The PDK used here is ASAP7 with modified .lib files: the timing, capacitance and power values were changed, while the .lef, .gds and wire RC files are unchanged. All results below are for the modified .lib, and differ from what the original PDK gives.

$ cat src/rtl/csi_2_crc_ctrl.sv
// CSI-2 long-packet CRC sequencer: feeds payload beats to an external CRC-16 engine,
// captures the trailing checksum and reports match/mismatch with a one-cycle pkt_done.
//
// state   | meaning
// IDLE    | waiting for a long-packet header
// PAYLOAD | forwarding payload beats, rem bytes still to go
// CKSUM   | waiting for the beat carrying the (rest of the) checksum
// CHECK   | compare captured checksum against the engine result
module csi_2_crc_ctrl (
    input  logic        clk,
    input  logic        rst,
    input  logic        hdr_valid,
    input  logic [15:0] hdr_wc,
    input  logic [15:0] data_in,
    input  logic        data_valid,
    output logic        crc_clr,
    output logic [15:0] crc_data,
    output logic        crc_data_valid,
    output logic        crc_byte_mode,
    input  logic [15:0] calc_checksum,
    output logic        busy,
    output logic [15:0] rx_checksum,
    output logic        pkt_done,
    output logic        crc_ok,
    output logic        crc_err
);

    typedef enum logic [1:0] {IDLE, PAYLOAD, CKSUM, CHECK} state_t;

    state_t      state;
    logic [15:0] rem;
    logic        odd;

    always_ff @(posedge clk) begin
        if (rst) begin
            state       <= IDLE;
            rem         <= 16'd0;
            odd         <= 1'b0;
            rx_checksum <= 16'd0;
        end else begin
            case (state)
                IDLE: begin
                    if (hdr_valid) begin
                        rem   <= hdr_wc;
                        odd   <= 1'b0;
                        state <= (hdr_wc != 16'd0) ? PAYLOAD : CKSUM;
                    end
                end
                PAYLOAD: begin
                    if (data_valid) begin
                        if (rem > 16'd2) begin
                            rem <= rem - 16'd2;
                        end else begin
                            // Odd count: the spare upper byte of the last beat is the checksum LS byte
                            rem   <= 16'd0;
                            state <= CKSUM;
                            if (rem == 16'd1) begin
                                odd               <= 1'b1;
                                rx_checksum[7:0]  <= data_in[15:8];
                            end
                        end
                    end
                end
                CKSUM: begin
                    if (data_valid) begin
                        if (odd)
                            rx_checksum[15:8] <= data_in[7:0];
                        else
                            rx_checksum <= data_in;
                        state <= CHECK;
                    end
                end
                CHECK: begin
                    state <= IDLE;
                end
                default: state <= IDLE;
            endcase
        end
    end

    assign crc_data       = data_in;
    assign crc_clr        = !rst && (state == IDLE) && hdr_valid;
    assign crc_data_valid = !rst && (state == PAYLOAD) && data_valid;
    assign crc_byte_mode  = crc_data_valid && (rem == 16'd1);
    assign busy           = !rst && (state != IDLE);
    assign pkt_done       = !rst && (state == CHECK);
    assign crc_ok         = pkt_done && (rx_checksum == calc_checksum);
    assign crc_err        = pkt_done && (rx_checksum != calc_checksum);

endmodule

$ cat config.mk
export PLATFORM = asap7
export DESIGN_NAME = csi_2_crc_ctrl
export DESIGN_NICKNAME = d
export VERILOG_FILES = /design/src/rtl/csi_2_crc_ctrl.sv
export SDC_FILE = /design/constraint.sdc
export NUM_CORES = 1
export LEC_CHECK = 0
export ABC_AREA = 1
export BC_NLDM_LIB_FILES = /design/modified/asap7sc7p5t_AO_RVT_FF_nldm_211120.lib /design/modified/asap7sc7p5t_INVBUF_RVT_FF_nldm_220122.lib /design/modified/asap7sc7p5t_OA_RVT_FF_nldm_211120.lib /design/modified/asap7sc7p5t_SIMPLE_RVT_FF_nldm_211120.lib /design/modified/asap7sc7p5t_SEQ_RVT_FF_nldm_220123.lib
export CAP_MARGIN = 25
export CELL_PAD_IN_SITES_DETAIL_PLACEMENT = 0
export CELL_PAD_IN_SITES_GLOBAL_PLACEMENT = 1
export CORE_ASPECT_RATIO = 1.5
export CORE_MARGIN = 1
export CORE_UTILIZATION = 43
export CORNER = BC
export CTS_CLUSTER_SIZE = 10
export DETAILED_ROUTE_END_ITERATION = 12
export DONT_BUFFER_PORTS = 1
export PLACE_DENSITY_LB_ADDON = 0.1
export SYNTH_ARGS = -nofsm -noshare
export SYNTH_HDL_FRONTEND = slang
export SYNTH_SLANG_ARGS = --single-unit
$ cat constraint.sdc
# times in ps, capacitances in fF
create_clock -name clk -period 290 [get_ports clk]
set_input_delay 29 -clock clk [delete_from_list [all_inputs] [get_ports clk]]
set_output_delay 29 -clock clk [all_outputs]
set_load 0.5 [all_outputs]
$ cat asap7_excerpts/config.mk
# Some lines of asap7/config.mk
# A value set with ?= is a default, which the design's own settings replace.
export DONT_USE_CELLS          = *x1p*_ASAP7* *xp*_ASAP7*
export DONT_USE_CELLS          += SDF* ICG*
export MIN_ROUTING_LAYER       ?= M2
export MIN_CLK_ROUTING_LAYER   ?= M4
export MAX_ROUTING_LAYER       ?= M7
$ cat asap7_excerpts/tech.lef
# Some lines of asap7/lef/asap7_tech_1x_201209.lef
LAYER M2
  TYPE ROUTING ;
  DIRECTION HORIZONTAL ;
  WIDTH 0.018 ;
  PITCH 0.045 0.036 ;
END M2
LAYER M3
  TYPE ROUTING ;
  DIRECTION VERTICAL ;
  PITCH 0.036 ;
  WIDTH 0.018 ;
END M3
LAYER M4
  TYPE ROUTING ;
  DIRECTION HORIZONTAL ;
  PITCH 0.048 ;
  WIDTH 0.024 ;
END M4
LAYER M5
  TYPE ROUTING ;
  DIRECTION VERTICAL ;
  PITCH 0.048 ;
  WIDTH 0.024 ;
END M5
LAYER M6
  TYPE ROUTING ;
  DIRECTION HORIZONTAL ;
  PITCH 0.064 ;
  WIDTH 0.032 ;
END M6
LAYER M7
  TYPE ROUTING ;
  DIRECTION VERTICAL ;
  PITCH 0.064 ;
  WIDTH 0.032 ;
  TYPE ROUTING ;
  DIRECTION VERTICAL ;
END M7
# Some lines of asap7/lef/asap7sc7p5t_28_R_1x_220121a.lef
SITE asap7sc7p5t
  CLASS CORE ;
  SIZE 0.054 BY 0.270 ;
END asap7sc7p5t
$ cat asap7_excerpts/setRC.tcl
# Some lines of asap7/setRC.tcl
# Resistance in kohm and capacitance in fF, per um of wire. Final timing uses extracted values instead.
set_layer_rc -layer M2 -resistance 4.62311E-02 -capacitance 1.84542E-01
set_layer_rc -layer M3 -resistance 3.63251E-02 -capacitance 1.53955E-01
set_layer_rc -layer M4 -resistance 2.03083E-02 -capacitance 1.89434E-01
set_layer_rc -layer M5 -resistance 1.93005E-02 -capacitance 1.71593E-01
set_layer_rc -layer M6 -resistance 1.18619E-02 -capacitance 1.76146E-01
set_layer_rc -layer M7 -resistance 1.25311E-02 -capacitance 1.47030E-01
set_wire_rc -signal -resistance 3.23151E-02 -capacitance 1.73323E-01
set_wire_rc -clock -resistance 5.13971E-02 -capacitance 1.44549E-01
$ cat asap7_excerpts/modified/cells.lib
/* modified .lib (not the original values) */
/* Excerpt of the modified library that the flow read. Cells: for some kinds of gate, the type with
   the most total area after synthesis of run 1. It also covers part of the worst setup path after
   layout of run 1. Some of that path's arcs have their delay table, with only the index points near
   the path's slews and loads. Where several tables fit an arc's edges, the slowest sets its delay;
   tables that set no delay on this path are left out. The other tables are samples, cut to their
   first index points. Units and nominal conditions, the same in each file, are given once.
   Everything else is left out. */
/* /design/modified/asap7sc7p5t_AO_RVT_FF_nldm_211120.lib (modified) */
library (asap7sc7p5t_AO_RVT_FF_nldm_211120) {
  delay_model : table_lookup;
  capacitive_load_unit (1,ff);
  leakage_power_unit : "1pW";
  time_unit : "1ps";
  voltage_unit : "1V";
  nom_voltage : 0.77;
  lu_table_template (delay_template_7x7_x1) {
    variable_1 : input_net_transition;
    variable_2 : total_output_net_capacitance;
  }
  power_lut_template (power_template_7x7_x1) {
    variable_1 : input_transition_time;
    variable_2 : total_output_net_capacitance;
  }
  cell (AOI21x1_ASAP7_75t_R) {
    area : 0.11664;
    leakage_power () {
      value : 52.5152;
    }
    pin (Y) {
      direction : output;
      function : "(!A1 * !B) + (!A2 * !B)";
      timing () {
        related_pin : "A2";
        timing_sense : negative_unate;
        timing_type : combinational;
        cell_rise (delay_template_7x7_x1) {
          index_1 ("20, 40, 80");
          index_2 ("0.36, 0.72");
          values ( \
            "11.2739, 12.7014", \
            "14.1041, 15.8243", \
            "18.259, 20.4028" \
          );
        }
      }
      internal_power () {
        related_pin : "B";
        when : "(!A1 * !A2)";
        rise_power (power_template_7x7_x1) {
          index_1 ("5, 10");
          index_2 ("0.36, 0.72, 1.44");
          values ( \
            "0.363776, 0.369132, 0.374698", \
            "0.357654, 0.360625, 0.365867" \
          );
        }
      }
    }
    pin (A1) {
      direction : input;
      capacitance : 1.46295;
      rise_capacitance : 1.44347;
      fall_capacitance : 1.46295;
    }
    pin (A2) {
      direction : input;
      capacitance : 1.28593;
      rise_capacitance : 1.28483;
      fall_capacitance : 1.28593;
    }
    pin (B) {
      direction : input;
      capacitance : 1.46511;
      rise_capacitance : 1.46511;
      fall_capacitance : 1.46217;
    }
  }
}
/* /design/modified/asap7sc7p5t_INVBUF_RVT_FF_nldm_220122.lib (modified) */
library (asap7sc7p5t_INVBUF_RVT_FF_nldm_211120) {
  lu_table_template (delay_template_7x7_x1) {
    variable_1 : input_net_transition;
    variable_2 : total_output_net_capacitance;
  }
  cell (BUFx2_ASAP7_75t_R) {
    area : 0.0729;
    leakage_power () {
      value : 54.7965;
    }
    pin (Y) {
      direction : output;
      function : "A";
      timing () {
        related_pin : "A";
        timing_sense : positive_unate;
        timing_type : combinational;
        cell_rise (delay_template_7x7_x1) {
          index_1 ("10, 20");
          index_2 ("1.44, 2.88");
          values ( \
            "16.9625, 19.6846", \
            "20.1871, 22.8922" \
          );
        }
      }
    }
    pin (A) {
      direction : input;
      capacitance : 0.663598;
      rise_capacitance : 0.663598;
      fall_capacitance : 0.663212;
    }
  }
  cell (INVx1_ASAP7_75t_R) {
    area : 0.04374;
    leakage_power () {
      value : 24.136;
    }
    pin (Y) {
      direction : output;
      function : "!A";
      timing () {
        related_pin : "A";
        timing_sense : negative_unate;
        timing_type : combinational;
        cell_rise (delay_template_7x7_x1) {
          index_1 ("5, 10");
          index_2 ("0.72, 1.44, 2.88");
          values ( \
            "7.87653, 10.8715, 16.7361", \
            "10.118, 13.4218, 19.2599" \
          );
        }
      }
    }
    pin (A) {
      direction : input;
      capacitance : 0.793111;
      rise_capacitance : 0.793066;
      fall_capacitance : 0.793111;
    }
  }
}
/* /design/modified/asap7sc7p5t_OA_RVT_FF_nldm_211120.lib (modified) */
library (asap7sc7p5t_OA_RVT_FF_nldm_211120) {
  lu_table_template (delay_template_7x7_x1) {
    variable_1 : input_net_transition;
    variable_2 : total_output_net_capacitance;
  }
  cell (OAI21x1_ASAP7_75t_R) {
    area : 0.11664;
    leakage_power () {
      value : 60.4392;
    }
    pin (Y) {
      direction : output;
      function : "(!A1 * !A2) + (!B)";
      timing () {
        related_pin : "B";
        timing_sense : negative_unate;
        timing_type : combinational;
        when : "(!A1 * A2)";
        cell_fall (delay_template_7x7_x1) {
          index_1 ("40, 80");
          index_2 ("1.44, 2.88, 5.76");
          values ( \
            "23.6901, 30.9714, 42.9107", \
            "29.7125, 39.3765, 54.8043" \
          );
        }
      }
    }
    pin (A1) {
      direction : input;
      capacitance : 1.06572;
      rise_capacitance : 1.06572;
      fall_capacitance : 1.05343;
    }
    pin (A2) {
      direction : input;
      capacitance : 0.927871;
      rise_capacitance : 0.926745;
      fall_capacitance : 0.927871;
    }
    pin (B) {
      direction : input;
      capacitance : 1.18585;
      rise_capacitance : 1.18531;
      fall_capacitance : 1.18585;
    }
  }
}
/* /design/modified/asap7sc7p5t_SIMPLE_RVT_FF_nldm_211120.lib (modified) */
library (asap7sc7p5t_SIMPLE_RVT_FF_nldm_250407) {
  lu_table_template (delay_template_7x7) {
    variable_1 : input_net_transition;
    variable_2 : total_output_net_capacitance;
  }
  power_lut_template (power_template_7x7) {
    variable_1 : input_transition_time;
    variable_2 : total_output_net_capacitance;
  }
  cell (AND2x2_ASAP7_75t_R) {
    area : 0.08748;
    cell_leakage_power : 103.27;
    leakage_power () {
      value : 103.27;
    }
    pin (Y) {
      direction : output;
      function : "(A * B)";
      timing () {
        related_pin : "A";
        timing_sense : positive_unate;
        timing_type : combinational;
        cell_rise (delay_template_7x7) {
          index_1 ("20, 40, 80");
          index_2 ("11.52, 23.04");
          values ( \
            "35.3913, 52.261", \
            "38.3946, 55.2933", \
            "42.3107, 59.2821" \
          );
        }
        cell_fall (delay_template_7x7) {
          index_1 ("5, 10, 20, 40, 80");
          index_2 ("1.44, 2.88, 5.76");
          values ( \
            "16.2678, 18.7496, 22.9683", \
            "18.1388, 20.6207, 24.8445", \
            "21.7973, 24.2804, 28.5087", \
            "27.5898, 30.1825, 34.5028", \
            "35.794, 38.6031, 43.0921" \
          );
        }
      }
      internal_power () {
        related_pin : "B";
        rise_power (power_template_7x7) {
          index_1 ("5, 10");
          index_2 ("1.44, 2.88");
          values ( \
            "0.513952, 0.531115", \
            "0.50618, 0.521182" \
          );
        }
      }
    }
    pin (A) {
      direction : input;
      capacitance : 0.616424;
      rise_capacitance : 0.616424;
      fall_capacitance : 0.604117;
    }
    pin (B) {
      direction : input;
      capacitance : 0.628942;
      rise_capacitance : 0.627992;
      fall_capacitance : 0.628942;
    }
  }
  cell (NAND2x1_ASAP7_75t_R) {
    area : 0.08748;
    cell_leakage_power : 73.753;
    leakage_power () {
      value : 73.753;
    }
    pin (Y) {
      direction : output;
      function : "(!A) + (!B)";
      timing () {
        related_pin : "A";
        timing_sense : negative_unate;
        timing_type : combinational;
        cell_rise (delay_template_7x7) {
          index_1 ("5, 10");
          index_2 ("0.72, 1.44, 2.88");
          values ( \
            "14.3466, 18.0508, 25.2512", \
            "17.3789, 21.1052, 28.3546" \
          );
        }
      }
    }
    pin (A) {
      direction : input;
      capacitance : 1.01424;
      rise_capacitance : 1.01424;
      fall_capacitance : 0.982591;
    }
    pin (B) {
      direction : input;
      capacitance : 1.01572;
      rise_capacitance : 1.0142;
      fall_capacitance : 1.01572;
    }
  }
  cell (NOR2x1_ASAP7_75t_R) {
    area : 0.08748;
    cell_leakage_power : 46.3316;
    leakage_power () {
      value : 46.3316;
    }
    pin (Y) {
      direction : output;
      function : "(!A * !B)";
      timing () {
        related_pin : "A";
        timing_sense : negative_unate;
        timing_type : combinational;
        cell_rise (delay_template_7x7) {
          index_1 ("5, 10");
          index_2 ("0.72, 1.44");
          values ( \
            "12.4933, 15.9716", \
            "14.7373, 18.3267" \
          );
        }
      }
    }
    pin (A) {
      direction : input;
      capacitance : 1.00228;
      rise_capacitance : 0.96853;
      fall_capacitance : 1.00228;
    }
    pin (B) {
      direction : input;
      capacitance : 1.01585;
      rise_capacitance : 1.01585;
      fall_capacitance : 1.01405;
    }
  }
  cell (OR2x2_ASAP7_75t_R) {
    area : 0.08748;
    cell_leakage_power : 105.731;
    leakage_power () {
      value : 105.731;
    }
    pin (Y) {
      direction : output;
      function : "(A) + (B)";
      timing () {
        related_pin : "A";
        timing_sense : positive_unate;
        timing_type : combinational;
        cell_rise (delay_template_7x7) {
          index_1 ("5, 10, 20");
          index_2 ("1.44, 2.88");
          values ( \
            "23.4253, 27.288", \
            "25.9848, 29.8375", \
            "30.8089, 34.6614" \
          );
        }
      }
    }
    pin (A) {
      direction : input;
      capacitance : 0.597084;
      rise_capacitance : 0.583971;
      fall_capacitance : 0.597084;
    }
    pin (B) {
      direction : input;
      capacitance : 0.594924;
      rise_capacitance : 0.594924;
      fall_capacitance : 0.59433;
    }
  }
  cell (XOR2x2_ASAP7_75t_R) {
    area : 0.16038;
    cell_leakage_power : 113.558;
    leakage_power () {
      value : 113.558;
    }
    pin (Y) {
      direction : output;
      function : "(A * !B) + (!A * B)";
      timing () {
        related_pin : "A";
        timing_sense : non_unate;
        timing_type : combinational;
        cell_rise (delay_template_7x7) {
          index_1 ("5, 10");
          index_2 ("1.44, 2.88, 5.76");
          values ( \
            "27.461, 30.5343, 35.7661", \
            "29.2053, 32.2836, 37.5143" \
          );
        }
      }
    }
    pin (A) {
      direction : input;
      capacitance : 1.05558;
      rise_capacitance : 0.973842;
      fall_capacitance : 1.05558;
    }
    pin (B) {
      direction : input;
      capacitance : 1.14664;
      rise_capacitance : 1.14664;
      fall_capacitance : 1.13971;
    }
  }
}
/* /design/modified/asap7sc7p5t_SEQ_RVT_FF_nldm_220123.lib (modified) */
library (asap7sc7p5t_SEQ_RVT_FF_nldm_220123) {
  lu_table_template (delay_template_7x7) {
    variable_1 : input_net_transition;
    variable_2 : total_output_net_capacitance;
  }
  power_lut_template (passive_power_template_7x1) {
    variable_1 : input_transition_time;
  }
  cell (DFFHQNx1_ASAP7_75t_R) {
    area : 0.2916;
    leakage_power () {
      value : 143.163;
    }
    pin (QN) {
      direction : output;
      function : "IQN";
      timing () {
        related_pin : "CLK";
        timing_sense : non_unate;
        timing_type : rising_edge;
        cell_fall (delay_template_7x7) {
          index_1 ("10, 20, 40");
          index_2 ("2.88, 5.76, 11.52");
          values ( \
            "53.0069, 63.9034, 82.0618", \
            "56.34, 67.2402, 85.4358", \
            "61.1615, 72.0614, 90.2442" \
          );
        }
      }
    }
    pin (CLK) {
      direction : input;
      capacitance : 0.52201;
      rise_capacitance : 0.517449;
      fall_capacitance : 0.52201;
      internal_power () {
        when : "(!D * !QN)";
        fall_power (passive_power_template_7x1) {
          index_1 ("5, 10, 20");
          values ( \
            "0.773734, 0.767489, 0.76193" \
          );
        }
      }
    }
    pin (D) {
      direction : input;
      capacitance : 0.62135;
      rise_capacitance : 0.62135;
      fall_capacitance : 0.619256;
    }
    ff (IQN,IQNN) {
      clocked_on : "CLK";
      next_state : "!D";
    }
  }
}
Results with the modified .lib:
Use of the excerpt's cells after synthesis of run 1:

Cells by type
* DFFHQNx1: count 35, area of all instances 10.206 um2
* AOI21x1: count 64, area of all instances 7.465 um2
* AND2x2: count 38, area of all instances 3.324 um2
* BUFx2: count 34, area of all instances 2.479 um2
* OAI21x1: count 21, area of all instances 2.449 um2
* XOR2x2: count 11, area of all instances 1.764 um2
* NOR2x1: count 20, area of all instances 1.750 um2
* NAND2x1: count 19, area of all instances 1.662 um2
* INVx1: count 27, area of all instances 1.181 um2
* OR2x2: count 1, area of all instances 0.087 um2
* other types (16): count 79, area of all instances 8.588 um2
* all cells: count 349, area of all instances 40.955 um2

Cell delays on the worst setup path of the routed design of run 1:

With extracted wires. A load is pins plus wire; the timer also models wire resistance, so a delay can differ from the table's value at that load.

* path kind: flip-flop to flip-flop
* launch clock arrival: 51.1 ps

Arcs
* DFFHQNx1: timing arc CLK to QN, edges rise to fall, wire delay to the input 0.0 ps, slew at the input 22.1 ps, fanout 5, output load 4.03 fF, arc delay 61.1 ps
* AND2x2: timing arc A to Y, edges fall to fall, wire delay to the input 0.2 ps, slew at the input 38.4 ps, fanout 2, output load 2.18 fF, arc delay 28.4 ps
* AND2x2: timing arc A to Y, edges fall to fall, wire delay to the input 0.1 ps, slew at the input 11.0 ps, fanout 3, output load 2.42 fF, arc delay 20.1 ps
* AND2x2: timing arc B to Y, edges fall to fall, wire delay to the input 0.2 ps, slew at the input 10.8 ps, fanout 2, output load 1.71 fF, arc delay 17.8 ps
* NAND2x1: timing arc A to Y, edges fall to rise, wire delay to the input 0.1 ps, slew at the input 8.8 ps, fanout 3, output load 2.81 fF, arc delay 27.2 ps
* AND2x2: timing arc A to Y, edges rise to rise, wire delay to the input 0.2 ps, slew at the input 40.7 ps, fanout 14, output load 18.76 fF, arc delay 47.2 ps
* OAI21x1: timing arc B to Y, edges rise to fall, wire delay to the input 3.5 ps, slew at the input 70.7 ps, fanout 1, output load 1.65 fF, arc delay 29.6 ps
* AOI21x1: timing arc A2 to Y, edges fall to rise, wire delay to the input 0.2 ps, slew at the input 36.8 ps, fanout 1, output load 0.70 fF, arc delay 15.2 ps
* BUFx2: timing arc A to Y, edges rise to rise, wire delay to the input 0.0 ps, slew at the input 17.0 ps, fanout 1, output load 0.72 fF, arc delay 17.9 ps

* arrival time: 320.3 ps
* data required time: 333.0 ps
* path slack: 12.7 ps

Results with the modified .lib:
==> impl_metrics.json, run 1 <==
{
  "cts_setup_buffers": 0,
  "clock_skew_ps": 3.66,
  "critPathMaxFanout": 14,
  "synth_cell_types": 26,
  "place_ws_ps": 26.4,
  "die-height_um": 14.0,
  "core-area_um2": 92.2,
  "ctsResizeCount": 0,
  "synth.ff_latch_count": 35,
  "layout_setup_ws_ps": 12.7,
  "gp_congestion": 0.511,
  "finalSetupViolations": 0,
  "syn_area_um2": 41.0,
  "die_area_um2": 139,
  "grt_max_degree": 32,
  "syn_avg_cell_area_um2": 0.117,
  "yosys.area.top_type_share": 0.249,
  "cp.arrival_ps": 320,
  "root_buffer": "BUFx4",
  "peakVddDrop_v": 0.00658,
  "cts.path.max_buffers": 2,
  "crit_start": "rem[8]",
  "yosys_warnings": 1,
  "cts.sinks": 35,
  "grt_pass1_wl_um": 1460,
  "worstHoldStart": "hdr_wc[0]",
  "syn-num-nets": 401,
  "max_freq_mhz": 3610,
  "vias": 3010,
  "n_antenna_cell": 0,
  "ioPinCount": 91,
  "drc_errors": 0,
  "maxSlewHeadroom": 0.595,
  "setup_tns_ps": 0,
  "drtIter0Drc": 27,
  "final.fill_count": 551,
  "syn_to_final_growth_pct": 13.4,
  "wl_m2_um": 291,
  "status": "finished, final reports clean",
  "insertion_delay_ps": 51,
  "initial_core_util": 0.444,
  "ant_nets": 0,
  "netlist_instances": 349,
  "grt_use_total": 0.0835,
  "synth.area.top_cells": "DFFHQNx1 (25%), AOI21x1 (18%), AND2x2 (8.1%)",
  "dr.pass1.iters": 3,
  "startpoint_type": "flop",
  "slew_violations": 0,
  "hp-class": "primary input to flop",
  "critPathRequiredTime_ps": 333,
  "nNetsFinal": 438,
  "drive_gt1_frac": 0.382,
  "grt.overflow.total": 0,
  "hold_viol_final": 0,
  "cts_buffers": 5,
  "drv_cap": 0,
  "wl_m4_um": 83,
  "finalCritPeriodShare": 0.956,
  "row_count": 43,
  "wirelength_um": 916,
  "ys_seq_area_frac": 0.249,
  "rsz0062_at_grt": "no",
  "r2r_start": "rem[8]",
  "synth_top_cell_by_area": "DFFHQNx1",
  "cts_max_level": 2,
  "p_leak_uw": 0.0239,
  "hpwl_um": 695,
  "routedWlPerCell_um": 1.94,
  "criticalPathCategory": "flop to flop",
  "vias_per_cell": 6.36,
  "power_density_nw_per_um2": 28500,
  "die_w_um": 9.97,
  "grt_pass1_vias": 3032,
  "cts_tree": "built",
  "io_buffers": 0,
  "critPathCaptureType": "flop",
  "path_clk_slew_ps": 22,
  "tightest_slew_ps": 129,
  "wl_m3_um": 503,
  "period_minus_slack_ps": 277,
  "top_layer_used": "M5"
}
power breakdown:
| part | internal (uW) | total [uW] | switching, uW |
|---|---|---|---|
| sequential | 307 | 372 | 65.0 |
| clock | 74.4 | 147 | 72.7 |
| combinational | 371 | 806 | 434 |
repair_timing:
action | 4_1_cts | 5_1_grt
endpoints found under the setup margin | 0 | 0
hold buffers | 54 | 0
endpoints found under the hold margin | 26 | 0
final timing paths:
kind	cells after the start	slack, ps	to
max	8	13	rem[2]
min	3	2	rem[0]
max reg2reg	8	13	rem[2]
min reg2reg	2	65	rx_checksum[2]
synth_stat cells:
cell type,number
INVx1,27
DFFHQNx1,35
OAI21x1,21
AO21x1,17
BUFx3,2
XNOR2x2,3
OR2x2,1
NOR2x1,20
NAND2x1,19
AND2x2,38
XOR2x2,11
AND4x1,7
AND3x1,28
BUFx12f,2
NAND2x2,2
AOI221x1,1
INVx2,1
AOI21x1,64
OA22x2,1
BUFx6f,1
INVx8,1
BUFx2,34
AOI22x1,2
OA211x2,8
INVx3,1
AO31x2,2
layout make-up:
cell class | count | area [um^2] | area share
Clock buffer | 6 | 0.744 | 0.0160
Clock inverter | 2 | 0.146 | 0.00314
Inverter | 30 | 1.46 | 0.0314
Multi-Input combinational cell | 245 | 26.1 | 0.562
Sequential cell | 35 | 10.2 | 0.220
Tap cell | 86 | 2.51 | 0.0540
Timing Repair Buffer | 69 | 5.31 | 0.114
worst max-delay path, stage by stage, from the launching register on:
cell and delay, ps:
DFFHQNx1 61, AND2x2 28, AND2x2 20, AND2x2 18, NAND2x1 27, AND2x2 47, OAI21x1 30, AOI21x1 15
BUFx2 18
flip-flops by register name (all words and copies together), names as in the netlist:
| register | count |
|---|---|
| state | 2 |
| odd | 1 |
| rem | 16 |
| rx_checksum | 16 |
cells by family after synthesis:
| group | share of synthesized area |
|---|---|
| compound gates | 0.328 |
| xor+xnor | 0.0548 |
| buf+inv | 0.117 |
| flops | 0.249 |
| simple gates | 0.251 |
layout by cell type, fill, tap and decap left out, drive strengths merged:
master,instances
INV,32
AO21,17
XOR2,11
AND2,38
BUF,75
OAI21,21
AOI221,1
DFFHQN,35
NAND2,21
AND4,7
AOI21,64
AOI22,2
XNOR2,3
OA211,8
OA22,1
AND3,28
AO31,2
OR2,1
NOR2,20
per-stage QoR:
| stage | hold slack (ps) | cell area (um^2) | cells | total power, uW | util |
|---|---|---|---|---|---|
| floorplan | 35.7 | 41.0 | 349 | 1050 | - |
| global placement | 36.3 | 41.6 | 411 | 1110 | 0.452 |
| detailed placement | 36.5 | 41.6 | 411 | 1110 | 0.452 |
| CTS | 1.95 | 46.5 | 473 | 1330 | 0.504 |
| global route | 1.90 | 46.5 | 473 | 1370 | 0.504 |
| finish | 2.47 | 46.5 | 473 | 1320 | 0.504 |
per-layer routing:
metal  global-route usage  vias to the layer above
M5                 0.0239                        0
M7                      0                        -
M6                      0                        0
M3                  0.195                      163
M2                  0.147                     1572
M4                 0.0344                       51
M1                      -                     1224
Power figures use the tool's default switching activity.
==> run 2: changes to the inputs <==
- BUFFER_PORTS_ARGS: not set -> -buffer_cell BUFx4_ASAP7_75t_R
- CORE_UTILIZATION: 43 -> 37
- CTS_BUF_LIST: not set -> BUFx8_ASAP7_75t_R
- DONT_BUFFER_PORTS: 1 -> not set
Results with the modified .lib:
==> run 2 against run 1 <==
  * Setup slack better by 8.6 ps
  * Critical path type is now flop to primary output
  * Sequential share of layout area is 2.4 points lower
  * Combinational power is 2% higher
  * Clock power is 18% higher
  * Global-route usage is 0.86 points lower
  * Worst hold slack better by 8.5 ps
==> impl_metrics.json, run 2 (synthesis results as in run 1) <==
{
  "cts_tree": "built",
  "drive_gt1_frac": 0.435,
  "criticalPathCategory": "flop to primary output",
  "drtIter0Drc": 32,
  "finalInstanceArea_um2": 52.2,
  "status": "finished, final reports clean",
  "cp.arrival_ps": 240,
  "mostFrequentLayoutCell": "BUFx4",
  "hpwl_um": 767,
  "insertion_delay_ps": 44,
  "finalSetupViolations": 0,
  "tightest_slew_ps": 132,
  "grt.overflow.total": 0,
  "grt_pass1_wl_um": 1510,
  "slew_violations": 0,
  "hp-class": "primary input to flop",
  "p_leak_uw": 0.0270,
  "cts.sinks": 35,
  "initial_core_util": 0.378,
  "die_w_um": 10.6,
  "nNetsFinal": 475,
  "cts_max_level": 2,
  "critPathMaxFanout": 5,
  "wirelength_um": 925,
  "cts_setup_buffers": 0,
  "critPathRequiredTime_ps": 261,
  "hold_viol_final": 0,
  "n_antenna_cell": 0,
  "largestRegisters": "rem x16, rx_checksum x16, state x2",
  "max_stage_delay_ps": 58,
  "path_clk_slew_ps": 14,
  "grt_pass1_vias": 3191,
  "cts_buffers": 5,
  "ioPinCount": 91,
  "cts_hold_repair.buffers": 0,
  "period_minus_slack_ps": 269,
  "max_freq_mhz": 3720,
  "die_area_um2": 158,
  "gp_congestion": 0.529,
  "cts.path.max_buffers": 2,
  "syn_to_final_growth_pct": 27.6,
  "drv_cap": 0,
  "layout_common_cells": "BUFx4 (90), AOI21x1 (64), AND2x2 (38), DFFHQNx1 (35), AND3x1 (28)",
  "vias": 3123,
  "grt_max_degree": 28,
  "ant_nets": 0,
  "maxSlewHeadroom": 0.589,
  "ctsResizeCount": 0,
  "slowest_stage": "DFFHQNx1",
  "critPathCaptureType": "primary output",
  "startpoint_type": "flop",
  "clock_skew_ps": 1.87,
  "place_ws_ps": 25.3,
  "die-height_um": 14.9,
  "grt_use_total": 0.0749,
  "path_cells": "AND2x2, AND2x2, AND3x1, BUFx3, AND3x1, BUFx4",
  "placed_cell_area_um2": 51.1,
  "finalCritPeriodShare": 0.927,
  "rsz0062_at_grt": "no",
  "dr.pass1.iters": 2,
  "reg2reg_setup_slack_ps": 26,
  "layout_setup_ws_ps": 21.2,
  "io_buffers": 90,
  "core-area_um2": 108,
  "row_count": 47,
  "drc_errors": 0,
  "power_density_nw_per_um2": 26200,
  "routedWlPerCell_um": 1.79,
  "fin_util": 0.482,
  "vias_per_cell": 6.04,
  "peakVddDrop_v": 0.00659,
  "root_buffer": "BUFx8",
  "fin_hold_ws_ps": 11.0,
  "setup_tns_ps": 0
}
[run 2: worst max-delay path: cells and delay by family, from the launching register on]
kind,cells,cell delay [ps]
flops,1,58
simple gates,4,92
buf+inv,2,45
[run 2: worst paths after layout]
path | to | start | cells after the start
worst max-delay path | crc_byte_mode | rem[9] | 6
worst min-delay path | rem[9] | hdr_wc[9] | 3
worst max register to register | rem[11] | rem[1] | 7
worst min register to register | rem[5] | rem[5] | 2
[run 2: through the flow]
step,cells,total power (uW)
global route,517,1420
CTS,517,1380
finish,517,1370
floorplan,349,1050
global placement,510,1210
detailed placement,510,1210
[run 2: where the power goes]
group / switching [uW] / total (uW) / leakage (uW) / internal [uW]
Sequential: 67.4 / 376 / 0.00540 / 309
Combinational: 433 / 819 / 0.0210 / 386
Clock: 68.8 / 173 / 0.000599 / 104
[run 2: cell type report]
cell class / count / area [um^2]
clock buffers: 6 / 1.05
clock inverters: 1 / 0.0583
fillers: 617 / 56.0
inverters: 30 / 1.46
multi-input cells: 245 / 26.1
flip-flops and latches: 35 / 10.2
well taps: 94 / 2.74
repair buffers: 106 / 10.6
[run 2: routing by layer]
metal | wire [um] | vias to the layer above | GRT usage
M7 | 0 | - | 0
M6 | 0 | 0 | 0
M3 | 508 | 150 | 0.172
M4 | 68 | 48 | 0.0226
M1 | - | 1297 | -
M2 | 307 | 1628 | 0.136
M5 | 41 | 0 | 0.0285
==> run 3: changes to the inputs <==
- ABC_AREA: 1 -> not set
Results with the modified .lib:
==> run 3 against run 2 <==
  * Clock-buffer cell count stayed put
  * Routed wire length up 3.2%
  * Global-route usage increased by 0.24 points
  * Sequential cell count unchanged
  * Cell count fell by 3.7%
  * Fmax fell by 4.1%
  * Final area fell by 4.4%
  * Total power shrank 13%
  * Via count is 1.3% higher
  * Sequential share of layout area is 0.92 points higher
  * Largest power group unchanged
==> impl_metrics.json, run 3 <==
{
  "place_ws_ps": 9.02,
  "dp.cells": 488,
  "insertion_delay_ps": 44,
  "max_freq_mhz": 3570,
  "wl_m2_um": 340,
  "cts_tree": "built",
  "cts_max_level": 2,
  "reg2reg_depth": 5,
  "ant_nets": 0,
  "syn_to_final_growth_pct": 27.4,
  "setup_tns_ps": 0,
  "netlist_instances": 342,
  "wl_m4_um": 62,
  "p_total_uw": 1200,
  "hp-class": "primary input to flop",
  "p_leak_uw": 0.0281,
  "nNetsFinal": 457,
  "slew_violations": 0,
  "power_density_nw_per_um2": 23900,
  "drc_errors": 0,
  "routedWlPerCell_um": 1.92,
  "period_minus_slack_ps": 280,
  "die_area_um2": 152,
  "maxSlewHeadroom": 0.685,
  "cts.sinks": 35,
  "root_buffer": "BUFx8",
  "finalCritPeriodShare": 0.966,
  "clock_skew_ps": 2.15,
  "layout_setup_ws_ps": 9.82,
  "worstHoldStart": "rst",
  "critPathRequiredTime_ps": 261,
  "drive_gt1_frac": 0.485,
  "min_to": "rem[2]",
  "grt_max_degree": 25,
  "path_clk_slew_ps": 14,
  "vias_per_cell": 6.35,
  "yosys_warnings": 1,
  "mostFrequentLayoutCell": "BUFx4",
  "io_buffers": 90,
  "tightest_slew_ps": 101,
  "hold_depth": 2,
  "layout_common_cells": "BUFx4 (90), DFFHQNx1 (34), NAND2x1 (31), INVx1 (27), AO21x1 (26)",
  "cp.arrival_ps": 251,
  "criticalPathCategory": "flop to primary output",
  "hpwl_um": 754,
  "grt.overflow.total": 0,
  "gp_congestion": 0.537,
  "grt_use_total": 0.0773,
  "ys_seq_area_frac": 0.260,
  "synth_cell_types": 31,
  "finalInstanceArea_um2": 50.0,
  "drv_cap": 0,
  "critPathCaptureType": "primary output",
  "syn-num-nets": 394,
  "wirelength_um": 955,
  "startpoint_type": "flop",
  "finalSetupViolations": 0,
  "critPathMaxFanout": 10,
  "status": "finished, final reports clean",
  "layout.cells.non_filler": 498,
  "max_stage_delay_ps": 66,
  "synth.ff_latch_count": 35,
  "path_cells": "BUFx3, OR3x1, INVx1, AND3x1, BUFx4",
  "drtIter0Drc": 26,
  "ys_async_sr_fraction": 0,
  "final.fill_count": 596,
  "cts.path.max_buffers": 2,
  "synth.area.top_cells": "DFFHQNx1 (26%), BUFx2 (8.6%), XOR2x2 (8.2%)",
  "core-area_um2": 104,
  "grt_pass1_vias": 3092,
  "r2r_start": "rem[14]",
  "vias": 3164,
  "peakVddDrop_v": 0.00437,
  "die-height_um": 14.6,
  "grt_pass1_wl_um": 1490,
  "initial_core_util": 0.377,
  "die_w_um": 10.4,
  "synthMostInstantiatedCell": "BUFx2",
  "slowest_stage": "DFFHQNx2",
  "dr.pass1.iters": 3,
  "yosys.area.top_type_share": 0.260,
  "synth_top_cell_by_area": "DFFHQNx1",
  "largestRegisters": "rem x16, rx_checksum x16, state x2",
  "r2r-end": "rem[7]",
  "placed_cell_area_um2": 48.5,
  "ioPinCount": 91,
  "wl_m3_um": 505,
  "row_count": 46,
  "synthTopCellsByCount": "BUFx2 (46), DFFHQNx1 (35), NAND2x1 (31)",
  "synth_ff_type": "DFFHQNx1",
  "rsz0062_at_grt": "no",
  "n_antenna_cell": 0,
  "syn_area_um2": 39.2,
  "cts_buffers": 5,
  "reg2reg_setup_slack_ps": 20,
  "syn_avg_cell_area_um2": 0.115,
  "hold_viol_final": 0
}
run 3: cell count changes in the layout (fill, tap and decap cells not counted), sizes merged, moves of 12 or more:
cell | before | now
AOI21 | 64 | 10
OA211 | 8 | 20
NOR2 | 20 | 8
OAI21 | 21 | 0
AND2 | 38 | 22
OR3 | 0 | 20
run 3: routing by layer:
| layer | vias to the layer above | global-route usage | part of all wire |
|---|---|---|---|
| M3 | 163 | 0.175 | 0.53 |
| M5 | 0 | 0.0281 | 0.048 |
| M1 | 1279 | - | - |
| M6 | 0 | 0 | 0 |
| M2 | 1672 | 0.145 | 0.36 |
| M7 | - | 0 | 0 |
| M4 | 50 | 0.0230 | 0.065 |
run 3: logic make-up after synthesis:
logic type / share of synthesized area
compound gates: 0.201
xor+xnor: 0.0941
buf+inv: 0.136
flops: 0.260
simple gates: 0.308
run 3: area by class of cell:
class / instances / area [um^2] / share of cell area
multi-input combinational: 226 / 23.7 / 0.474
timing repair buffer: 109 / 11.0 / 0.219
sequential: 35 / 10.2 / 0.205
tap: 92 / 2.68 / 0.0537
inverter: 28 / 1.25 / 0.0251
clock buffer: 6 / 1.05 / 0.0210
clock inverter: 2 / 0.131 / 0.00263
run 3: per-stage QoR:
step                utilization  hold slack, ps
finish                    0.481            7.89
global route              0.481            6.64
CTS                       0.478            7.28
detailed placement        0.467            55.7
global placement          0.467            56.2
floorplan                     -            39.5
run 3: repair_timing:
item,CTS,global route
setup endpoints to repair,0,10
resized for setup,0,1
hold buffers,0,0
setup buffers,0,2
run 3: report_power, final:
group	switching [uW]	total, uW	internal, uW
logic	317	689	372
registers	49.9	327	278
clock network	73.3	179	106
total	441	1200	755
run 3: worst max path at each step:
stage	end	slack (ps)	cells past startpoint	start
after global placement	state[1]	10	6	hdr_wc[15]
after floorplan	rx_checksum[0]	0.1	7	rem[1]
final	crc_ok	10	5	state[1]
after global routing	crc_ok	2	5	state[1]
after detailed placement	rx_checksum[2]	9	5	rem[3]
after CTS	crc_ok	2	5	state[1]
run 3: worst max-delay path, delay by kind of cell, from the launching register on:
family,cells,cell delay [ps]
buf+inv,3,73
simple gates,2,67
flops,1,66
